$ cat src/rtl/serial_load_rx.sv
`default_nettype none
// ============================================================================
// Module   : serial_load_rx
// Brief    : Framed one-bit-per-clock serial receiver feeding a byte load register.
// Revision : 1.0 - initial release
// ============================================================================
module serial_load_rx #(
    parameter int WIDTH     = 8,
    parameter bit LSB_FIRST = 1'b1,
    parameter bit IDLE_LVL  = 1'b1
) (
    input  logic             clk,
    input  logic             rst_,
    input  logic             en,
    input  logic             sin,
    output logic [WIDTH-1:0] data,
    output logic             load,
    output logic             frame_err,
    output logic             busy
);

    localparam int            c_cw   = $clog2(WIDTH) + 1;
    localparam logic [c_cw-1:0] c_last = c_cw'(WIDTH - 1);

    localparam logic [1:0] c_idle = 2'd0;
    localparam logic [1:0] c_data = 2'd1;
    localparam logic [1:0] c_stop = 2'd2;

    logic [1:0]       r_state;
    logic [1:0]       w_next_state;
    logic [c_cw-1:0]  r_cnt;
    logic [WIDTH-1:0] r_shift;
    logic [WIDTH-1:0] w_shift_next;
    logic             w_start;
    logic             w_stop_ok;

    assign w_start   = (sin == ~IDLE_LVL);
    assign w_stop_ok = (sin == IDLE_LVL);

    // Bit ordering is fixed at elaboration time
    generate
        if (LSB_FIRST) begin : g_lsb_first
            assign w_shift_next = {sin, r_shift[WIDTH-1:1]};
        end else begin : g_msb_first
            assign w_shift_next = {r_shift[WIDTH-2:0], sin};
        end
    endgenerate

    always_ff @(posedge clk) begin
        if (!rst_) begin
            r_state <= c_idle;
        end else if (en) begin
            r_state <= w_next_state;
        end
    end

    always_comb begin
        w_next_state = r_state;
        case (r_state)
            c_idle:  if (w_start) w_next_state = c_data;
            c_data:  if (r_cnt == c_last) w_next_state = c_stop;
            c_stop:  w_next_state = c_idle;
            default: w_next_state = c_idle;
        endcase
    end

    always_comb begin
        busy = 1'b0;
        if (r_state != c_idle) begin
            busy = 1'b1;
        end
    end

    // Strobes default low every edge; only an enabled STOP edge raises one
    always_ff @(posedge clk) begin
        if (!rst_) begin
            r_cnt     <= '0;
            r_shift   <= '0;
            data      <= '0;
            load      <= 1'b0;
            frame_err <= 1'b0;
        end else begin
            load      <= 1'b0;
            frame_err <= 1'b0;
            if (en) begin
                case (r_state)
                    c_idle: begin
                        if (w_start) begin
                            r_cnt <= '0;
                        end
                    end
                    c_data: begin
                        r_shift <= w_shift_next;
                        r_cnt   <= r_cnt + c_cw'(1);
                    end
                    c_stop: begin
                        if (w_stop_ok) begin
                            data <= r_shift;
                            load <= 1'b1;
                        end else begin
                            frame_err <= 1'b1;
                        end
                    end
                    default: ;
                endcase
            end
        end
    end

endmodule
`default_nettype wire
$ cat config.mk
export PLATFORM = ihp-sg13g2
export DESIGN_NAME = serial_load_rx
export DESIGN_NICKNAME = d
export VERILOG_FILES = /design/src/rtl/serial_load_rx.sv
export SDC_FILE = /design/constraint.sdc
export NUM_CORES = 1
export LEC_CHECK = 0
export BUFFER_PORTS_ARGS = -buffer_cell sg13g2_buf_2
export CAP_MARGIN = 25
export CORE_MARGIN = 22
export CORE_UTILIZATION = 30
export CTS_CLUSTER_DIAMETER = 30
export DETAILED_ROUTE_END_ITERATION = 7
export SYNTH_ARGS = -nofsm -noshare
export SYNTH_HDL_FRONTEND = slang
export SYNTH_SLANG_ARGS = --single-unit
$ cat constraint.sdc
create_clock -name clk -period 1.55 [get_ports clk]
set_input_delay 0.31 -clock clk [delete_from_list [all_inputs] [get_ports clk]]
set_output_delay 0.31 -clock clk [all_outputs]
set_load 0.05 [all_outputs]
==> results, run 1 <==
- The count of input and output buffers is 14.
- The filler cell count is 432.
- The register-to-register setup slack is 0.46 ns.
- The beginning of the worst register-to-register path is r_state[0].
- The routed layout has 773 vias.
- After technology mapping, the gate count stands at 108.
- Data on the critical path is required at its endpoint by 1.24 ns.
- Dividing the detail-routed wire length by the instance count gives 19.5 um.
- The first element of the critical path is r_state[0].
- The most area-hungry cell type in the Yosys netlist is sg13g2_dfrbpq_1.
- The tree is rooted in a sg13g2_buf_4.
- The run finished with clean final reports.
- The worst path uses 72.0% of the clock period.
- The worst setup path is captured at an output pin.
- The static leakage is 0.261 uW.
- Averaged over all synthesized cells, the footprint is 18.7 um^2.
- The wire length of the first global-routing pass is 4.59 mm.
- The number of hold-slack violations in the final timing report is 0.
- Setup violations remaining at the end of the flow were counted as 0.
- Entering global routing, the biggest net connects 9 pins.
- The number of global-route vias before repair is 772.
- The worst min-delay path category is flop to flop.
- Summed over all layers, the routed wires come to 2.94 mm.
- Sorting the synthesized cells by area gives the leading types as sg13g2_dfrbpq_1 58%, sg13g2_mux2_1 6.3%, sg13g2_a21oi_1 5.8%, sg13g2_nand2b_1 5.8%, sg13g2_nand2_1 4.7%.
- The maximum clock path buffer count is 2.
- Summing every instance area after synthesis gives 2020 um^2.
- The vias per cell is 5.12.
- The CTS buffer count is 5.
- The sink count of the clock tree is 24.
- In this run the number of H-tree levels came out at 2.
- The final weighted congestion in routability-driven placement is 0.466.
- The clock arrives with 0.00730 ns of skew.
- 15 I/O pins were placed.
- TritonCTS built the clock tree.
- The prevailing post-synth register cell is sg13g2_dfrbpq_1.
- The number of remaining DRC errors is 0.
- The max-fanout violation count is 0.
- The worst setup path is launched from a flop.
- The non-filler instance count after layout is 151.
- The later pin in the worst-skew pair is clocked with a latency of 0.19 ns.
- For this run, the post-layout net count is 157.
- The number of distinct standard cells referenced by the synthesized netlist is 24.
- After clock tree synthesis, the repair step resized 0 gates.
- Across the run, the number of max-cap violations was 0.
- Detailed placement finished with a half-perimeter wire length of 2.29 mm.
- The tightest slew margin relative to the limit is 92.1%.
- For this configuration, the core starts out at a cell density of 31.1%.
- The clock edge transition at the registers on the reported setup and hold paths is 0.05 ns.
- The total number of placement rows is 21.
- In this run, placement finished with an instance count of 146.
- After synthesis the netlist holds a flip-flop and latch count of 24.
- The number of diodes added for antenna fixing is 0.
- The die is 126 um tall.
- The smallest clock period supported by the final layout is computed as 1.12 ns.
- The setup TNS after final layout is 0 ns.
- The type of the worst setup path is flop to output pin.
- The detail route stage leaves a number of antenna-violating nets equal to 0.
- Sequential elements use 58.3% of the synthesized area.
- The achievable frequency is 897 MHz.
- In the layout the commonest cells are 24 x sg13g2_dfrbpq_1, 24 x sg13g2_tiehi, 14 x sg13g2_buf_2.
- Power spread over the standard cell area amounts to 485 nW/um^2.
- The transition at the pin with the smallest max-transition slack is 0.198 ns.
- The first routing iteration left 24 violations.
- The total area inside the core boundary comes to 6480 um^2.
- Global routing finished with a remaining overflow of 0.
- The synthesis warning total is 1.
- The flow inserted 0 tap cells.
- The initial antenna violation count is 0.
- The launch point of the worst hold path is r_shift[0].
- The max-slew violation total from the final report came to 0.
- At the worst endpoint, the arrival time is 0.81 ns.
- In this run the post-CTS setup repair buffer count came out at 0.
- Setup repair after global routing left no endpoint under its margin.
- From left edge to right edge, the die measures 126 um.
- Global routing used 2.67% of the available tracks.
- In this run the biggest area consumer among cell types represents 58.3% of the synthesized area.
- Buffers inserted to repair hold after CTS numbered 0.
- The area growth from synthesis to layout is 17.0%.
- Cells with a size suffix above 1 make up 13.9% of the layout.
- The highest ir drop seen on vdd is 2310 uV.
- The largest fanout on the critical path is 6.
- The number of detailed-routing iterations run before antenna repair is 4.
- The die footprint is 15900 um^2.
power by group:
| group | switching (uW) | internal [uW] |
|---|---|---|
| logic | 32.1 | 18.5 |
| registers | 4.13 | 842 |
| clock network | 128 | 119 |
| total | 164 | 979 |
critical path, cell delays in order (launching register included):
cell             delay, ns
sg13g2_dfrbpq_1       0.24
sg13g2_buf_1          0.14
sg13g2_or2_1          0.09
sg13g2_buf_2          0.14
per-stage QoR:
stage | setup WS (ns) | util (%) | total power, uW | hold slack [ns] | area [um^2]
2_1_floorplan | 0.593 | - | 895 | 0.271 | 2180
3_3_place_gp | 0.381 | 35.3 | 906 | 0.290 | 2290
3_5_place_dp | 0.362 | 35.3 | 907 | 0.295 | 2290
4_1_cts | 0.421 | 36.4 | 1160 | 0.305 | 2360
5_1_grt | 0.371 | 36.4 | 1180 | 0.297 | 2360
6_report | 0.435 | 36.4 | 1140 | 0.302 | 2360
final cells by class:
class	count	area, um^2	area share (%)
clock buffer	5	72.6	3.07
timing repair buffer	20	171	7.23
multi-input combinational	75	751	31.8
inverter	3	16.3	0.692
tie	24	174	7.38
sequential	24	1180	49.8
path summary, 6_finish.rpt:
| kind | end | cells after the start |
|---|---|---|
| hold / removal | data[0] | 2 |
| setup / recovery | busy | 3 |
| setup reg to reg | data[3] | 6 |
| hold reg to reg | data[0] | 2 |
layer usage:
layer | global-route usage, % | wire [um]
Metal2 | 7.01 | 1670
Metal4 | 0 | 49
Metal3 | 4.05 | 1210
Metal5 | 0 | 0
synthesized netlist by cell type, drive strengths merged (2+ instances only):
library cell / instances
a21oi: 13
and2: 9
buf: 5
dfrbpq: 24
inv: 3
mux2: 7
nand2: 13
nand2b: 13
nor2: 5
o21ai: 3
or2: 2
sequential cells by signal (all words and copies together) (netlist names):
name and cells:
r_shift 8, load 1, r_cnt 4, r_state 2, data 8, frame_err 1
kinds of logic (layout without fill, tap and decap cells):
kind of cell,Yosys count,in the layout,share of synthesized area [%]
AO/OA/AOI/OAI,19,19,9.08
other,1,24,0.360
AND/OR/NAND/NOR,49,49,21.9
buffers and inverters,8,28,4.14
flip-flops,24,24,58.3
multiplexers,7,7,6.30
No activity file was read; power rests on OpenSTA's default activity.
==> run 2: changes to the inputs <==
- clock period: 1.55 -> 1.16 ns (I/O delays scaled with it)
==> run 2 against run 1 <==
Design area is 0.38% higher; combinational power rose by 38%; register-to-register slack worse by 0.25 ns; count of clock-buffer cells in the layout is the same; global-route usage increased by 0.24 points; worst setup slack got worse by 0.31 ns; highest routed layer unchanged.
==> results, run 2 (same netlist as run 1, synthesis figures left out) <==
- The run finished with clean final reports.
- The clock edge transition at the registers on the reported setup and hold paths was 0.04 ns (about the same).
- The post-cts hold buffer count is 0 (unchanged).
- The number of diodes added for antenna fixing is 0 (unchanged).
- The worst endpoint required time is 0.93 ns (-0.31 ns).
- The clock insertion delay at the later pin of the skew report is 0.19 ns (about the same).
- The total wirelength of the detailed-routed design is 3.10 mm (+5.5%).
- In this run the critical register-to-register path is launched from r_state[0].
- The maximum clock path buffer count is 2 (unchanged).
- The height of the die came to 126 um (unchanged).
- The horizontal die dimension came to 126 um (unchanged).
- The I/O pin count is 15 (unchanged).
- The sink count of the clock tree is 24 (unchanged).
- The number of H-tree levels is 2 (unchanged).
- The max-slew violation total from the final report is 0 (unchanged).
- The setup skew after layout is 0.00156 ns (-0.00574 ns).
- The post-CTS setup-driven buffer insertion count is 0 (unchanged).
- The number of remaining DRC errors came to 0 (unchanged).
- Based on the critical path, the design can be clocked at up to 970 MHz.
- The reg-to-reg critical path endpoint is data[0].
- The worst hold path begins at rst_.
- The wire length of the first global-routing pass is 4.98 mm (+8.5%).
- The final instance area is 2370 um^2 (+0.38%).
- The standard cell core area is 6480 um^2 (unchanged).
- The worst setup path is launched from a flop.
- The static leakage is 0.262 uW (+0.52%).
- The register-to-register setup slack came to 0.21 ns (-0.25 ns).
- The cell area reported after detailed placement is 2300 um^2 (+0.40%).
- The Metal4 wire length was 22 um (-55%).
- The final worst slack is 0.129 ns (-0.305 ns).
- The post-route fraction of the period consumed by the critical path is 88.8%.
- The max-fanout violation count is 0 (unchanged).
- The total number of placement rows is 21 (unchanged).
- The max-cap violation count is 0 (unchanged).
- The filler cell count was 431 (-0.23%).
- The path with the worst hold slack has its endpoint at load.
- The CTS buffer count came to 5 (unchanged).
- The total number of vias was 792 (+2.5%).
- The highest ir drop seen on vdd is 3460 uV (+50%).
- The final net count is 158 (+0.64%).
- The initial antenna violation count is 0 (unchanged).
- The total power was 1530 uW (+34%).
- The routed length per placed instance was 20.4 um (+4.8%).
- The kind of end point of the critical path is an output pin.
- Setup repair after global routing left no endpoint under its margin.
- The library cells used most frequently in the layout, excluding fill and tap cells, are 24 x sg13g2_dfrbpq_1, 24 x sg13g2_tiehi, 15 x sg13g2_buf_2.
- The total length of routed Metal3 wires came to 1.24 mm (+2.4%).
- The routed design could run at a clock period as short as 1.03 ns.
- The count of routing violations after the opening detailed-route iteration is 56 (+130%).
- The number of cells on the worst hold path is 2 (unchanged).
- The die footprint is 15900 um^2 (unchanged).
- The setup TNS after final layout is 0 ns (unchanged).
- The layout cell share with drive strength beyond 1 is 14.5% (+0.57 points).
- The worst endpoint data arrival time is 0.80 ns (about the same).
- The wire length on Metal2 is 1.83 mm (+9.5%).
- The setup-violating endpoint count in the final report is 0 (unchanged).
- The number of routed nets with antenna violations is 0 (unchanged).
- The number of hold-slack violations in the final timing report came to 0 (unchanged).
- The half-perimeter wire length after placement is 2.42 mm (+5.7%).
- The worst min-delay path category is input port to flop.
- The worst setup path is of the flop to output pin kind.
- The post-placement worst setup slack was 0.0386 ns (-0.323 ns).
- The largest fanout on the critical path came to 7 (+1).
- The remaining global-route overflow came to 0 (unchanged).
- The number of global-route vias before repair came to 796 (+3.1%).
- The pin count of the biggest net entering global routing was 9 (unchanged).
- The number of detailed-routing iterations run before antenna repair came to 4 (unchanged).
- The total global-route track usage is 2.92% (+0.24 points).
- The master cell of the clock root buffer is sg13g2_buf_4.
- Compared with the post-synthesis result, the final layout area differs by 17.4%.
- The cell depth of the worst flop-to-flop path is 5 (-1).
- The count of input and output buffers is 14 (unchanged).
- The transition at the pin with the smallest max-transition slack was 0.164 ns (-0.0345 ns).
- The total power per unit cell area is 647 nW/um^2 (+33%).
- The largest registers in the layout are data: 8 flops, r_shift: 8 flops, r_cnt: 4 flops.
- The number of gates resized after cts came to 0 (unchanged).
- The starting density of the core is 31.1% (unchanged).
- The final weighted congestion in routability-driven placement is 0.468 (+0.26%).
- The tightest slew margin relative to the limit was 93.5% (+1.4 points).
- The clock tree from TritonCTS is built.
- The number of tapcells is 0 (unchanged).
- The vias per cell is 5.21 (+1.8%).
==> run 2: critical path, cell delays in order, from the launching register on <==
cell and delay, ns:
sg13g2_dfrbpq_1 0.20, sg13g2_buf_1 0.15, sg13g2_or2_1 0.11, sg13g2_buf_2 0.14
==> run 2: where the power goes <==
group          switching (uW)  internal (uW)
Combinational            44.0           25.6
Sequential               4.23           1130
Clock                     174            159
==> run 2: area by class of cell <==
class	count	area [um^2]	share of cell area [%]
clock buffers	5	72.6	3.06
flip-flops and latches	24	1180	49.6
inverters	3	16.3	0.689
tie cells	24	174	7.35
multi-input cells	75	751	31.7
repair buffers	21	180	7.58
==> run 2: worst max-delay path by stage <==
stage | depth (start not counted) | startpoint | to | slack, ns
2_1_floorplan | 6 | en | data[6] | 0.28
4_1_cts | 3 | r_state[0] | busy | 0.11
5_1_grt | 3 | r_state[0] | busy | 0.07
3_5_place_dp | 6 | en | data[0] | 0.04
6_report | 3 | r_state[0] | busy | 0.13
3_3_place_gp | 6 | en | data[2] | 0.1
==> run 2: stage by stage <==
step | util [%] | cells | hold slack, ns
after floorplan | - | 131 | 0.271
after global placement | 35.5 | 147 | 0.288
after detailed placement | 35.5 | 147 | 0.300
after CTS | 36.6 | 152 | 0.231
after global routing | 36.6 | 152 | 0.229
final | 36.6 | 152 | 0.234
==> run 2: metal layers <==
| layer | track usage, % | share of wire (%) | up-vias |
|---|---|---|---|
| Metal1 | - | - | 445 |
| Metal2 | 8.02 | 59 | 343 |
| Metal3 | 4.14 | 40 | 4 |
| Metal4 | 0 | 0.71 | 0 |
| Metal5 | 0 | 0 | - |
==> run 3: changes to the inputs <==
- clock period: 1.16 -> 1.3 ns (I/O delays scaled with it)
==> run 3 against run 2 <==
Flip-flop and latch count is the same; worst setup slack better by 0.087 ns; hold slack improved by 0.028 ns; core utilization decreased by 0.084 points.
==> results, run 3 (same netlist as run 1, synthesis figures left out) <==
- The flow ran to the end, and the final reports show no timing, DRC or antenna violations.
- The wire length of the first global-routing pass came to 4.82 mm (-3.0%).
- The max-cap violation count is 0 (unchanged).
- The setup-violating endpoint count in the final report was 0 (unchanged).
- The total wirelength of the detailed-routed design is 3.05 mm (-1.7%).
- The setup TNS after final layout is 0 ns (unchanged).
- The count of input and output buffers was 14 (unchanged).
- The post-placement worst setup slack is 0.183 ns (+0.145 ns).
- The clock insertion delay at the later pin of the skew report was 0.20 ns (about the same).
- The clock edge transition at the registers on the reported setup and hold paths is 0.05 ns (about the same).
- The starting density of the core is 31.1% (unchanged).
- The vias per cell came to 5.28 (+1.4%).
- The non-filler instance count after layout is 151 (-0.66%).
- Based on the critical path, the design can be clocked at up to 923 MHz.
- The highest-utilization routing layer at the global route stage is Metal2.
- The clock tree from TritonCTS is built.
- The worst endpoint required time was 1.04 ns (+0.11 ns).
- In the layout the commonest cells are 24 x sg13g2_dfrbpq_1, 24 x sg13g2_tiehi, 16 x sg13g2_buf_2.
- The startpoint type of the worst setup path is a flop.
- The tree is rooted in a sg13g2_buf_4.
- The standard cell core area is 6480 um^2 (unchanged).
- The max-fanout violation count is 0 (unchanged).
- The number of H-tree levels was 2 (unchanged).
- The Metal4 usage is 0% (unchanged).
- The pin count of the biggest net entering global routing is 9 (unchanged).
- The type of the worst setup path is flop to output pin.
- The setup skew after layout is 0.00301 ns (+0.00144 ns).
- The CTS buffer count is 5 (unchanged).
- The sink count of the clock tree is 24 (unchanged).
- The transition at the pin with the smallest max-transition slack came to 0.209 ns (+0.0455 ns).
- The max-slew violation total from the final report is 0 (unchanged).
- The worst-case hold slack is 0.262 ns (+0.0278 ns).
- The worst endpoint data arrival time is 0.82 ns (+0.02 ns).
- In the final layout, the registers with the most flip-flops are data: 8 flops, r_shift: 8 flops, r_cnt: 4 flops.
- Setup repair after global routing left no endpoint under its margin.
- The post-CTS setup-driven buffer insertion count is 0 (unchanged).
- Relative to the synthesized area, the layout overhead comes to 17.2%.
- The total global-route track usage was 2.86% (-0.052 points).
- The number of routed nets with antenna violations came to 0 (unchanged).
- The static leakage was 0.263 uW (+0.45%).
- The routing usage on Metal2 is 7.93% (-0.089 points).
- The height of the die was 126 um (unchanged).
- The number of diodes added for antenna fixing is 0 (unchanged).
- The layout cell share with drive strength beyond 1 was 15.2% (+0.76 points).
- The horizontal die dimension was 126 um (unchanged).
- The time the final worst path needs with I/O delays and setup is 1.08 ns.
- The number of detailed-routing iterations run before antenna repair is 2 (-2).
- The number of remaining DRC errors was 0 (unchanged).
- STA classifies the critical path endpoint as an output pin.
- The number of tapcells is 0 (unchanged).
- The number of global-route vias before repair is 785 (-1.4%).
- The number of gates resized after cts is 0 (unchanged).
- The count of routing violations after the opening detailed-route iteration is 40 (-29%).
- The total number of vias is 798 (+0.76%).
- The final weighted congestion in routability-driven placement is 0.466 (-0.30%).
- The routed length per placed instance is 20.2 um (-1.1%).
- The largest fanout on the critical path came to 7 (unchanged).
- The final net count is 157 (-0.63%).
- The I/O pin count was 15 (unchanged).
- The final worst slack is 0.217 ns (+0.0874 ns).
- The total power per unit cell area is 579 nW/um^2 (-10%).
- The placed instance count was 146 (-0.68%).
- The initial antenna violation count is 0 (unchanged).
- The post-cts hold buffer count is 0 (unchanged).
- The tightest slew margin relative to the limit is 91.6% (-1.8 points).
- The highest ir drop seen on vdd came to 2640 uV (-24%).
- The die footprint came to 15900 um^2 (unchanged).
- The number of hold-slack violations in the final timing report was 0 (unchanged).
- The maximum clock path buffer count came to 2 (unchanged).
- The post-route fraction of the period consumed by the critical path is 83.3%.
- The tightest min-delay check is of the input port to flop type.
- The utilization after layout came to 36.5% (-0.084 points).
- The total number of placement rows is 21 (unchanged).
- The half-perimeter wire length after placement was 2.37 mm (-2.1%).
- The Metal3 usage is 4.03% (-0.11 points).
- The remaining global-route overflow came to 0 (unchanged).
## run 3: worst max-delay path: stages, from the launching register on
cell,delay [ns]
sg13g2_dfrbpq_1,0.21
sg13g2_buf_1,0.16
sg13g2_or2_1,0.11
sg13g2_buf_2,0.14
## run 3: where the power goes
part | switching [uW] | internal [uW] | total, uW
registers | 3.96 | 1000 | 1010
clock network | 157 | 142 | 299
logic | 39.8 | 22.4 | 62.2
total | 201 | 1170 | 1370
## run 3: area by class of cell
class | count | area, um^2
Tie cell | 24 | 174
Clock buffer | 5 | 72.6
Inverter | 3 | 16.3
Sequential cell | 24 | 1180
Fill cell | 422 | 4110
Multi-Input combinational cell | 75 | 751
Timing Repair Buffer | 20 | 174
## run 3: metal layers
layer	part of all wire, %	wire length [um]
Metal2	59	1810
Metal4	0.099	3
Metal3	40	1230
Metal5	0	0
## run 3: per-stage QoR
step	instance area, um^2	power [uW]
after global routing	2360	1410
after CTS	2360	1380
final	2360	1370
after floorplan	2180	1070
after global placement	2290	1080
after detailed placement	2290	1080
## run 3: worst paths after layout
path / start / end / slack (ns) / cells after the start
setup / recovery: r_state[0] / busy / 0.22 / 3
hold / removal: rst_ / r_shift[3] / 0.26 / 2
hold reg to reg: data[2] / data[2] / 0.31 / 2
setup reg to reg: r_state[1] / r_shift[6] / 0.27 / 4
